[src/rtl/swiss_timer_counter.sv]
// Stopwatch core: 0.01 s prescaler, four-digit BCD count 00.00..99.99,
// run/stop/lap/clear control and a lap-freezable display register.
module swiss_timer_counter #(
  parameter int unsigned TICK_DIV = 500000
) (
  input  logic       clk,
  input  logic       reset_n,
  input  logic       start_Stop,
  input  logic       lap,
  input  logic       clear,
  output logic [4:0] tens_Place,
  output logic [4:0] ones_Place,
  output logic [4:0] tenths_Place,
  output logic [4:0] hundredths_Place,
  output logic       running,
  output logic       overflow
);

  localparam int unsigned PW = $clog2(TICK_DIV);
  localparam logic [PW-1:0] PRE_LAST = PW'(TICK_DIV - 1);

  typedef enum logic [2:0] {
    S_IDLE = 3'd0,
    S_RUN  = 3'd1,
    S_STOP = 3'd2,
    S_LAP  = 3'd3,
    S_MAX  = 3'd4
  } state_t;

  state_t              r_state;
  state_t              w_state_nxt;
  logic [PW-1:0]       r_presc;
  logic [3:0][3:0]     r_cnt;   // [0]=hundredths .. [3]=tens
  logic [3:0][3:0]     r_disp;
  logic                r_blank;
  logic                r_running;
  logic                r_overflow;

  logic [3:0][3:0]     w_cnt_inc;
  logic                w_carry;
  logic                w_counting;
  logic                w_tick;
  logic                w_at_max;
  logic                w_max_hit;
  logic                w_clear_act;

  assign w_counting = (r_state == S_RUN) || (r_state == S_LAP);
  assign w_tick     = w_counting && (r_presc == PRE_LAST);
  assign w_at_max   = (r_cnt == 16'h9999);
  assign w_max_hit  = w_tick && w_at_max;

  // BCD increment with ripple carry, all digits in one cycle
  always_comb begin
    w_cnt_inc = r_cnt;
    w_carry   = 1'b1;
    for (int i = 0; i < 4; i++) begin
      if (w_carry) begin
        if (r_cnt[i] == 4'd9) begin
          w_cnt_inc[i] = 4'd0;
        end else begin
          w_cnt_inc[i] = r_cnt[i] + 4'd1;
          w_carry      = 1'b0;
        end
      end
    end
  end

  // State register
  always_ff @(posedge clk or negedge reset_n) begin
    if (!reset_n) r_state <= S_IDLE;
    else          r_state <= w_state_nxt;
  end

  // Next state: saturation beats any pulse; otherwise clear > start_Stop > lap
  always_comb begin
    w_state_nxt = r_state;
    w_clear_act = 1'b0;
    if (w_max_hit) begin
      w_state_nxt = S_MAX;
    end else begin
      unique case (r_state)
        S_IDLE: begin
          if (clear)           w_clear_act = 1'b1;
          else if (start_Stop) w_state_nxt = S_RUN;
        end
        S_RUN: begin
          if (start_Stop)      w_state_nxt = S_STOP;
          else if (lap)        w_state_nxt = S_LAP;
        end
        S_LAP: begin
          if (start_Stop)      w_state_nxt = S_STOP;
          else if (lap)        w_state_nxt = S_RUN;
        end
        S_STOP: begin
          if (clear) begin
            w_clear_act = 1'b1;
            w_state_nxt = S_IDLE;
          end else if (start_Stop) begin
            w_state_nxt = S_RUN;
          end
        end
        S_MAX: begin
          if (clear) begin
            w_clear_act = 1'b1;
            w_state_nxt = S_IDLE;
          end
        end
        default: w_state_nxt = S_IDLE;
      endcase
    end
  end

  // Prescaler and count; the count saturates at 99.99
  always_ff @(posedge clk or negedge reset_n) begin
    if (!reset_n) begin
      r_presc <= '0;
      r_cnt   <= '0;
    end else if (w_clear_act) begin
      r_presc <= '0;
      r_cnt   <= '0;
    end else if (w_counting) begin
      if (w_tick) begin
        r_presc <= '0;
        if (!w_at_max) r_cnt <= w_cnt_inc;
      end else begin
        r_presc <= r_presc + PW'(1);
      end
    end
  end

  // Display follows the count except while a lap is frozen
  always_ff @(posedge clk or negedge reset_n) begin
    if (!reset_n) begin
      r_disp  <= '0;
      r_blank <= 1'b1;
    end else if (r_state != S_LAP) begin
      r_disp  <= r_cnt;
      r_blank <= (r_cnt[3] == 4'd0);
    end
  end

  // Status flags registered from the next state
  always_ff @(posedge clk or negedge reset_n) begin
    if (!reset_n) begin
      r_running  <= 1'b0;
      r_overflow <= 1'b0;
    end else begin
      r_running  <= (w_state_nxt == S_RUN) || (w_state_nxt == S_LAP);
      r_overflow <= (w_state_nxt == S_MAX);
    end
  end

  assign tens_Place       = {r_blank, r_disp[3]};
  assign ones_Place       = {1'b0, r_disp[2]};
  assign tenths_Place     = {1'b0, r_disp[1]};
  assign hundredths_Place = {1'b0, r_disp[0]};
  assign running          = r_running;
  assign overflow         = r_overflow;

endmodule

[config.mk]
export PLATFORM = asap7
export DESIGN_NAME = swiss_timer_counter
export DESIGN_NICKNAME = d
export VERILOG_FILES = /design/src/rtl/swiss_timer_counter.sv
export SDC_FILE = /design/constraint.sdc
export NUM_CORES = 1
export LEC_CHECK = 0
export ABC_AREA = 1
export BUFFER_PORTS_ARGS = -buffer_cell BUFx2_ASAP7_75t_R
export CAP_MARGIN = 20
export CORE_ASPECT_RATIO = 1.2
export CORE_UTILIZATION = 65
export CORNER = TC
export DETAILED_ROUTE_END_ITERATION = 12
export PLACE_DENSITY = 0.87
export SLEW_MARGIN = 20
export SYNTH_ARGS = -nofsm -noshare
export SYNTH_HDL_FRONTEND = slang
export SYNTH_SLANG_ARGS = --single-unit
[constraint.sdc]
# times in ps, capacitances in fF
create_clock -name clk -period 450 [get_ports clk]
set_input_delay 90 -clock clk [delete_from_list [all_inputs] [get_ports clk]]
set_output_delay 90 -clock clk [all_outputs]
set_load 5 [all_outputs]
==> reports/results.ini, run 1 <==
[global_routing]
grt_use_m4=0.01505
grt_max_degree=42
grt-busiest-layer=M3
grt_util_m2=0.1760
grt_usage=0.08827
grt_pass1_vias=3453
grt-ovfl-total=0
grt_pass1_wl_um=1487
m3_usage=0.2117

[pwr]
p_switching_mw=0.2101
ir_worst_vdd_uv=2922
power_density_nw_per_um2=7153
internal_power_mw=0.2173
seq_power_share=0.364
p_leak_nw=40.73
combPwrFrac=0.475
power.total_mw=0.4274
p_sw_frac=0.4915
p_clk_frac=0.161

[detailed_routing]
drcViolationCount=0
vias_per_cell=6.194
drt.antenna.violating_nets=0
drt_pass1_iterations=4
wl_m4_um=47
drtIter0Drc=66
m2_length_um=301
wl_per_cell_um=1.527
vias=3481
wl_um=858
m3_length_um=491

[clock_tree]
clock-root-buffer=BUFx2
clk_path_buf_depth=2
cts_resized=0
hold_buffers=0
cts_sinks=55
clock_latency_ps=61
cts-buffers-inserted=5
cts_tree=done
cts_htree_levels=2
clkTransAtPathRegs_ps=51
cts_setup_buffers=0

[synth]
async_flop_share=1.000
avgSynthCellArea_um2=0.1298
ys_types=35
syn_area_um2=54.11
yosys_warnings=1
yosysSeqAreaShare=0.3853
ys.flop_type=DFFASRHQNx1
ys_ff_latch=55
postSynthCellCount=417

[setup_path]
critical_path_class=reg -> reg
cp_data_arrival_time_ps=403
reg2reg_from=r_cnt[0]
startpoint=r_cnt[0]
r2r_cells=8
critPathMaxStageDelay_ps=93
r2r_slack_ps=90
crit_top_cell=NAND2x1
regToRegEndpoint=r_cnt[15]
required_ps=493
cp-start-kind=flop
cp_cell_sequence=INVx1, NAND2x1, NOR2x1, NAND2x1, NOR3x1, OAI21x1, NAND3x1, NAND2x2
path_max_fanout=11
end_kind=flop
slowest_stage=DFFASRHQNx1
endpoint=r_cnt[15]

[floorplanning]
die_width_um=10.33
dieArea_um2=123.9
num_rows=36
fp.coreArea_um2=80.31
die_y_um=11.99
initial_core_util=0.6737
io_pins=27

[timing]
finalCritPeriodShare=0.7993
timing.fmax_ghz=2.780
finClkSkew_ps=7.392
hold_viol=0
setup_tns_ps=0
finalSetupViolations=0
slew_headroom=0.4220
min_period_ps=359.7
drv_slew=0
rsz0062_at_grt=no
worst_slew_pin_slew_ps=185.0

[placement]
place_congestion=0.5609
portBuffers=23
dpl.hpwl_um=675.7

[layout]
drive_gt1_frac=0.1653
final_common_cell=NOR2x1
n_antenna_cell=0
layout.nets=494
layout_common_cells=62 x NOR2x1, 58 x INVx1, 55 x DFFASRHQNx1, 55 x TIEHIx1, 53 x NAND2x1
syn2layout_area_growth_pct=10.43

[outcome]
outcome=finished, final reports clean

[worst_hold_path]
hold_path.class=in -> reg
hp-start=clear

[job]
maxCapViolations=0

[metrics by stage]
step / cell area (um^2) / utilization / hold slack [ps] / instances / worst slack, ps
after floorplan: 56.56 / - / 56.19 / 473 / 151.3
after global placement: 59.02 / 0.7349 / 58.08 / 554 / 90.74
after detailed placement: 59.02 / 0.7349 / 59.98 / 554 / 85.52
after CTS: 59.75 / 0.7440 / 46.45 / 562 / 90.57
after global routing: 59.75 / 0.7440 / 46.72 / 562 / 77.19
final: 59.75 / 0.7440 / 48.16 / 562 / 90.34
[metal layers]
metal,up-vias,part of all wire
M1,1398,-
M2,1928,0.35
M3,135,0.57
M4,20,0.055
M5,0,0.020
M6,0,0
M7,-,0
[area by class of cell]
type	instances	area (um^2)
multi-input cells	276	28.39
flip-flops and latches	55	20.85
fillers	425	20.56
inverters	65	3.033
tie cells	58	2.537
repair buffers	28	2.114
well taps	72	2.100
clock buffers	6	0.5395
clock inverters	2	0.1895
[cells by family (layout without fill, tap and decap cells)]
logic type | count (synthesis) | after routing | share of synthesized area
simple gates | 193 | 193 | 0.3538
buf+inv | 84 | 101 | 0.08839
compound gates | 75 | 75 | 0.1471
flops | 55 | 55 | 0.3853
xor+xnor | 8 | 8 | 0.02371
other cells | 2 | 58 | 0.001617
[power groups by stage]
stage          clock, mW  combinational [mW]  sequential (mW)
2_1_floorplan          0               0.190            0.151
3_3_place_gp           0               0.200            0.159
3_5_place_dp           0               0.203            0.160
4_1_cts           0.0693               0.203            0.156
5_1_grt           0.0724               0.213            0.158
6_report          0.0687               0.203            0.156
[state kept, by name, indices dropped and copies added (netlist names)]
signal / flops
r_presc: 19
r_cnt: 16
hundredths_Place: 4
ones_Place: 4
tens_Place: 4
tenths_Place: 4
overflow: 1
r_blank: 1
r_state: 1
running: 1
[critical path, delay by kind of cell (launching register included)]
| kind | cells | cell delay (ps) |
|---|---|---|
| flops | 1 | 93 |
| simple gates | 6 | 137 |
| compound gates | 1 | 75 |
| buf+inv | 1 | 35 |
[cell usage after synthesis (3+ instances only)]
cell	number	area, um^2
NAND2x1	53	4.636
NAND3x1	17	2.726
NAND2x2	3	0.4374
AO21x1	27	2.362
BUFx6f	3	0.4374
OAI21x1	25	2.916
AND3x1	18	1.575
NOR3x1	6	0.9623
DFFASRHQNx1	55	20.85
AND2x2	10	0.8748
INVx2	4	0.2333
XOR2x2	7	1.123
OA21x2	10	1.021
OR3x1	13	1.137
INVx1	58	2.537
NOR2x1	62	5.424
BUFx2	10	0.7290
AND4x1	4	0.4082
AOI21x1	8	0.9331
BUFx3	4	0.3499
[worst min path at each step]
stage	end	cells after the start	slack, ps
6_report	overflow	3	48
5_1_grt	overflow	3	47
4_1_cts	overflow	3	46
3_5_place_dp	tens_Place[3]	1	60
3_3_place_gp	tens_Place[3]	1	58
2_1_floorplan	tens_Place[3]	1	56
Power figures use the tool's default switching activity.
==> inputs of run 2 (changes only) <==
--- a/config.mk
+++ b/config.mk
@@ -9,10 +9,10 @@
 export BUFFER_PORTS_ARGS = -buffer_cell BUFx2_ASAP7_75t_R
 export CAP_MARGIN = 20
 export CORE_ASPECT_RATIO = 1.2
-export CORE_UTILIZATION = 65
+export CORE_UTILIZATION = 55
 export CORNER = TC
 export DETAILED_ROUTE_END_ITERATION = 12
-export PLACE_DENSITY = 0.87
+export PLACE_DENSITY = 0.78
 export SLEW_MARGIN = 20
 export SYNTH_ARGS = -nofsm -noshare
 export SYNTH_HDL_FRONTEND = slang
==> constraint.sdc (replaced) <==
# times in ps, capacitances in fF
create_clock -name clk -period 330 [get_ports clk]
set_input_delay 66 -clock clk [delete_from_list [all_inputs] [get_ports clk]]
set_output_delay 66 -clock clk [all_outputs]
set_load 5 [all_outputs]
==> run 2 against run 1 <==
- final area increased by 2.3%
- worst hold slack got worse by 33 ps
- clock power increased by 46%
- largest cell class unchanged
- critical path depth decreased by 1
==> reports/results.ini, run 2 (synthesized netlist as in run 1, its figures left out) <==
[outcome]
outcome=finished, final reports clean

[detailed_routing]
vias=3522  ; +1.2%
drcViolationCount=0  ; unchanged
drt.antenna.violating_nets=0  ; unchanged
vias_per_cell=6.083  ; -1.8%
wl_um=878  ; +2.3%
wl_per_cell_um=1.516  ; -0.67%
drt_pass1_iterations=4  ; unchanged
drtIter0Drc=98  ; +48%

[timing]
drv_slew=0  ; unchanged
finalCritPeriodShare=0.9582  ; +0.1590
rsz0062_at_grt=no
timing.fmax_ghz=3.162  ; +14%
min_period_ps=316.2  ; -43.45 ps
timing.final.ws_setup_ps=13.79  ; -76.55 ps
worst_slew_pin_slew_ps=123.2  ; -61.74 ps
slew_headroom=0.6149  ; +0.1929
fin_hold_ws_ps=15.23  ; -32.93 ps
finClkSkew_ps=7.123  ; -0.2690 ps
hold_viol=0  ; unchanged
finalSetupViolations=0  ; unchanged
setup_tns_ps=0  ; unchanged

[layout]
layout_common_cells=62 x NOR2x1, 58 x INVx1, 55 x DFFASRHQNx1, 55 x TIEHIx1, 53 x NAND2x1
fillers=511  ; +20%
fin_area_um2=61.15  ; +2.3%
syn2layout_area_growth_pct=13.02
final_common_cell=NOR2x1
drive_gt1_frac=0.1836  ; +0.01833
regMostFlops=r_presc
largest_reg_flops=19  ; unchanged
n_antenna_cell=0  ; unchanged
top_regs=r_presc x19, r_cnt x16
layout.nets=505  ; +2.2%

[clock_tree]
cts_sinks=55  ; unchanged
clock_latency_ps=59  ; -2 ps
cts_htree_levels=2  ; unchanged
cts-buffers-inserted=5  ; unchanged
cts_resized=0  ; unchanged
cts_setup_buffers=0  ; unchanged
clock-root-buffer=BUFx2
clkTransAtPathRegs_ps=49  ; -2 ps
hold_buffers=0  ; unchanged
cts_tree=done
clk_path_buf_depth=2  ; unchanged

[setup_path]
end_kind=flop
required_ps=373  ; -121 ps
critPathMaxStageDelay_ps=90  ; -3 ps
path_max_fanout=12  ; +1
cp_data_arrival_time_ps=359  ; -44 ps
slowest_stage=DFFASRHQNx1
cp_cell_sequence=NAND2x1, AOI21x1, BUFx3, AO21x1, INVx1, NOR3x1, NOR2x1
critical_path_class=reg -> reg
reg2reg_from=running
regToRegEndpoint=r_cnt[13]
cp-start-kind=flop
r2r_cells=7  ; -1
r2r_slack_ps=14  ; -77 ps

[floorplanning]
dieArea_um2=142.2  ; +15%
initial_core_util=0.5698  ; -0.1040
die_width_um=11.05  ; +7.0%
io_pins=27  ; unchanged
num_rows=39  ; +8.3%
die_y_um=12.87  ; +7.3%
fp.coreArea_um2=94.96  ; +18%

[global_routing]
grt_pass1_vias=3420  ; -0.96%
grt-ovfl-total=0  ; unchanged
grt_pass1_wl_um=1524  ; +2.5%
grt_max_degree=30  ; -29%
grt_usage=0.08076  ; -0.007513

[pwr]
combPwrFrac=0.493  ; +0.018
p_clk_frac=0.166  ; +0.005
p_switching_mw=0.2873  ; +37%
p_sw_frac=0.4740  ; -0.01747
power.total_mw=0.6062  ; +42%
p_leak_nw=43.05  ; +5.7%
power_density_nw_per_um2=9913  ; +39%
ir_worst_vdd_uv=4317  ; +48%
seq_power_share=0.341  ; -0.023
internal_power_mw=0.3188  ; +47%

[job]
maxCapViolations=0  ; unchanged

[placement]
portBuffers=23  ; unchanged
dpl.hpwl_um=717.6  ; +6.2%
place_congestion=0.5626  ; +0.30%
place_ws_ps=22.82  ; -62.70 ps
placed_area_um2=60.33  ; +2.2%

[worst_hold_path]
hold_path.class=in -> async

==> run 2: per-layer routing <==
metal,up-vias,GRT usage,share of wire,wire (um)
M1,1420,-,-,-
M2,1933,0.1675,0.34,301
M3,150,0.1891,0.57,499
M4,19,0.01583,0.067,59
M5,0,0.01667,0.018,16
M6,0,0,0,0
M7,-,0,0,0
==> run 2: how the worst max path moves through the flow <==
| stage | startpoint | to | slack [ps] |
|---|---|---|---|
| global placement | overflow | r_presc[15] | 32 |
| finish | running | r_cnt[13] | 14 |
| global route | running | r_cnt[13] | 5 |
| detailed placement | running | r_cnt[13] | 23 |
| CTS | running | r_cnt[13] | 16 |
| floorplan | r_cnt[0] | r_cnt[15] | 31 |
==> run 2: layout make-up <==
class	instances	area [um^2]	area share
Clock buffer	7	0.7436	0.01216
Tie cell	58	2.537	0.04149
Multi-Input combinational cell	276	28.39	0.4642
Tap cell	78	2.274	0.03720
Clock inverter	1	0.07290	0.001192
Inverter	65	3.033	0.04959
Timing Repair Buffer	39	3.251	0.05317
Sequential cell	55	20.85	0.3410
==> run 2: worst max-delay path, delay by kind of cell, from the launching register on <==
kind / cells / cell delay [ps]
AND/OR/NAND/NOR: 3 / 70
flip-flops: 1 / 90
AO/OA/AOI/OAI: 2 / 64
buffers and inverters: 2 / 74
==> run 2: stage by stage <==
step | util | std cells
floorplan | - | 473
global placement | 0.6353 | 571
detailed placement | 0.6353 | 571
CTS | 0.6439 | 579
global route | 0.6439 | 579
finish | 0.6439 | 579
==> run 2: power groups by stage <==
stage | sequential (mW) | combinational, mW | clock (mW)
global route | 0.209 | 0.314 | 0.108
finish | 0.207 | 0.299 | 0.100
global placement | 0.211 | 0.296 | 0
floorplan | 0.206 | 0.259 | 0
detailed placement | 0.212 | 0.299 | 0
CTS | 0.206 | 0.300 | 0.102
==> inputs of run 3 (changes only) <==
==> constraint.sdc (replaced) <==
# times in ps, capacitances in fF
create_clock -name clk -period 330 [get_ports clk]
set_input_delay 0 -clock clk [delete_from_list [all_inputs] [get_ports clk]]
set_output_delay 0 -clock clk [all_outputs]
set_load 5 [all_outputs]
==> run 3 against run 2 <==
- via count increased by 2.6%
- sequential power about the same
- final area grew 1.3%
- routed wire length rose by 5.5%
- non-clock buffer count is 14 higher
- clock power is 16% lower
- worst hold slack worse by 12 ps
==> reports/results.ini, run 3 (synthesized netlist as in run 1, its figures left out) <==
[outcome]
outcome=finished, final reports clean

[global_routing]
grt_usage=0.08448  ; +0.003722
grt-ovfl-total=0  ; unchanged
grt_pass1_wl_um=1588  ; +4.2%
grt_pass1_vias=3493  ; +2.1%
grt_max_degree=32  ; +6.7%

[floorplanning]
die_y_um=12.87  ; unchanged
num_rows=39  ; unchanged
die_width_um=11.05  ; unchanged
fp.coreArea_um2=94.96  ; unchanged
io_pins=27  ; unchanged
initial_core_util=0.5698  ; unchanged
dieArea_um2=142.2  ; unchanged

[placement]
dp.cells=574  ; +0.53%
place_congestion=0.5688  ; +1.1%
portBuffers=23  ; unchanged
dpl.hpwl_um=733.1  ; +2.2%
place_ws_ps=28.60  ; +5.778 ps

[timing]
drv_slew=0  ; unchanged
fin_hold_ws_ps=2.911  ; -12.32 ps
slew_headroom=0.5548  ; -0.06008
worst_slew_pin_slew_ps=142.5  ; +19.23 ps
timing.final.ws_setup_ps=21.19  ; +7.403 ps
rsz0062_at_grt=no
finalSetupViolations=0  ; unchanged
timing.fmax_ghz=3.238  ; +2.4%
finalCritPeriodShare=0.9358  ; -0.02243
min_period_ps=308.8  ; -7.403 ps
hold_viol=0  ; unchanged
setup_tns_ps=0  ; unchanged
finClkSkew_ps=8.104  ; +0.9807 ps

[setup_path]
required_ps=379  ; +6 ps
cp-start-kind=flop
r2r_cells=8  ; +1
path_max_fanout=8  ; -4
end_kind=flop
critical_path_class=reg -> reg
cp_data_arrival_time_ps=358  ; about the same

[layout]
final_common_cell=NOR2x1
drive_gt1_frac=0.2058  ; +0.02219
top_regs=r_presc x19, r_cnt x16
layout_common_cells=62 x NOR2x1, 58 x INVx1, 55 x DFFASRHQNx1, 55 x TIEHIx1, 53 x NAND2x1
n_antenna_cell=0  ; unchanged
regMostFlops=r_presc
finish.cell_count_without_fillers=593  ; +2.4%
syn2layout_area_growth_pct=14.44
largest_reg_flops=19  ; unchanged
layout.nets=519  ; +2.8%

[detailed_routing]
drcViolationCount=0  ; unchanged
vias_per_cell=6.093  ; +0.16%
vias=3613  ; +2.6%
drt.antenna.violating_nets=0  ; unchanged
drt_pass1_iterations=3  ; -1
wl_um=926  ; +5.5%
wl_per_cell_um=1.562  ; +3.0%
drtIter0Drc=55  ; -44%

[clock_tree]
cts-buffers-inserted=5  ; unchanged
cts_resized=0  ; unchanged
cts_htree_levels=2  ; unchanged
cts_sinks=55  ; unchanged
clkTransAtPathRegs_ps=52  ; +3 ps
clk_path_buf_depth=2  ; unchanged
cts_setup_buffers=0  ; unchanged
clock-root-buffer=BUFx2
clock_latency_ps=61  ; +2 ps
cts_tree=done

[pwr]
power_density_nw_per_um2=9599  ; -3.2%
p_leak_nw=43.91  ; +2.0%
ir_worst_vdd_uv=3735  ; -13%

[worst_hold_path]
hold_path.class=in -> reg
holdPathStages=6

[job]
maxCapViolations=0  ; unchanged

==> run 3: area by class of cell <==
| cell class | instances | area (um^2) |
|---|---|---|
| tie cells | 58 | 2.537 |
| repair buffers | 53 | 4.257 |
| clock inverters | 2 | 0.1458 |
| well taps | 78 | 2.274 |
| clock buffers | 6 | 0.4374 |
| multi-input cells | 276 | 28.39 |
| fillers | 523 | 33.04 |
| inverters | 65 | 3.033 |
| flip-flops and latches | 55 | 20.85 |
==> run 3: routing by layer <==
metal / GRT usage / wire length (um)
M2: 0.1708 / 309
M3: 0.2029 / 543
M4: 0.01441 / 55
M5: 0.01754 / 18
M6: 0 / 0
M7: 0 / 0
==> run 3: critical path, stage by stage (launching register included) <==
cell and delay (ps):
DFFASRHQNx1 89, INVx3 18, NOR2x1 28, BUFx3 36, NOR2x1 29, OR3x1 53, INVx1 19, AOI21x1 12
NOR2x1 11
==> run 3: metrics by stage <==
step | cell area, um^2 | power [mW] | util
after floorplan | 56.56 | 0.4652 | -
after global placement | 60.54 | 0.5087 | 0.6375
after detailed placement | 60.54 | 0.5126 | 0.6375
after CTS | 61.92 | 0.5976 | 0.6521
after global routing | 61.92 | 0.6193 | 0.6521
final | 61.92 | 0.5944 | 0.6521
==> run 3: timing repair <==
action | CTS | global route
hold endpoints to repair | 37 | 0
hold buffers | 11 | 0
setup endpoints to repair | 0 | 0
==> run 3: power breakdown <==
part	leakage [nW]	internal, mW	switching [mW]
clock network	0.563	0.0212	0.0626
registers	8.09	0.174	0.0331
logic	35.3	0.109	0.195
==> run 3: worst paths after layout <==
kind	startpoint	end	slack [ps]
max in group asynchronous	reset_n	r_blank	251
hold / removal	clear	r_presc[1]	3
setup reg to reg	overflow	r_presc[15]	21
min in group asynchronous	reset_n	ones_Place[0]	14
setup / recovery	overflow	r_presc[15]	21
hold reg to reg	tens_Place[3]	tens_Place[3]	57
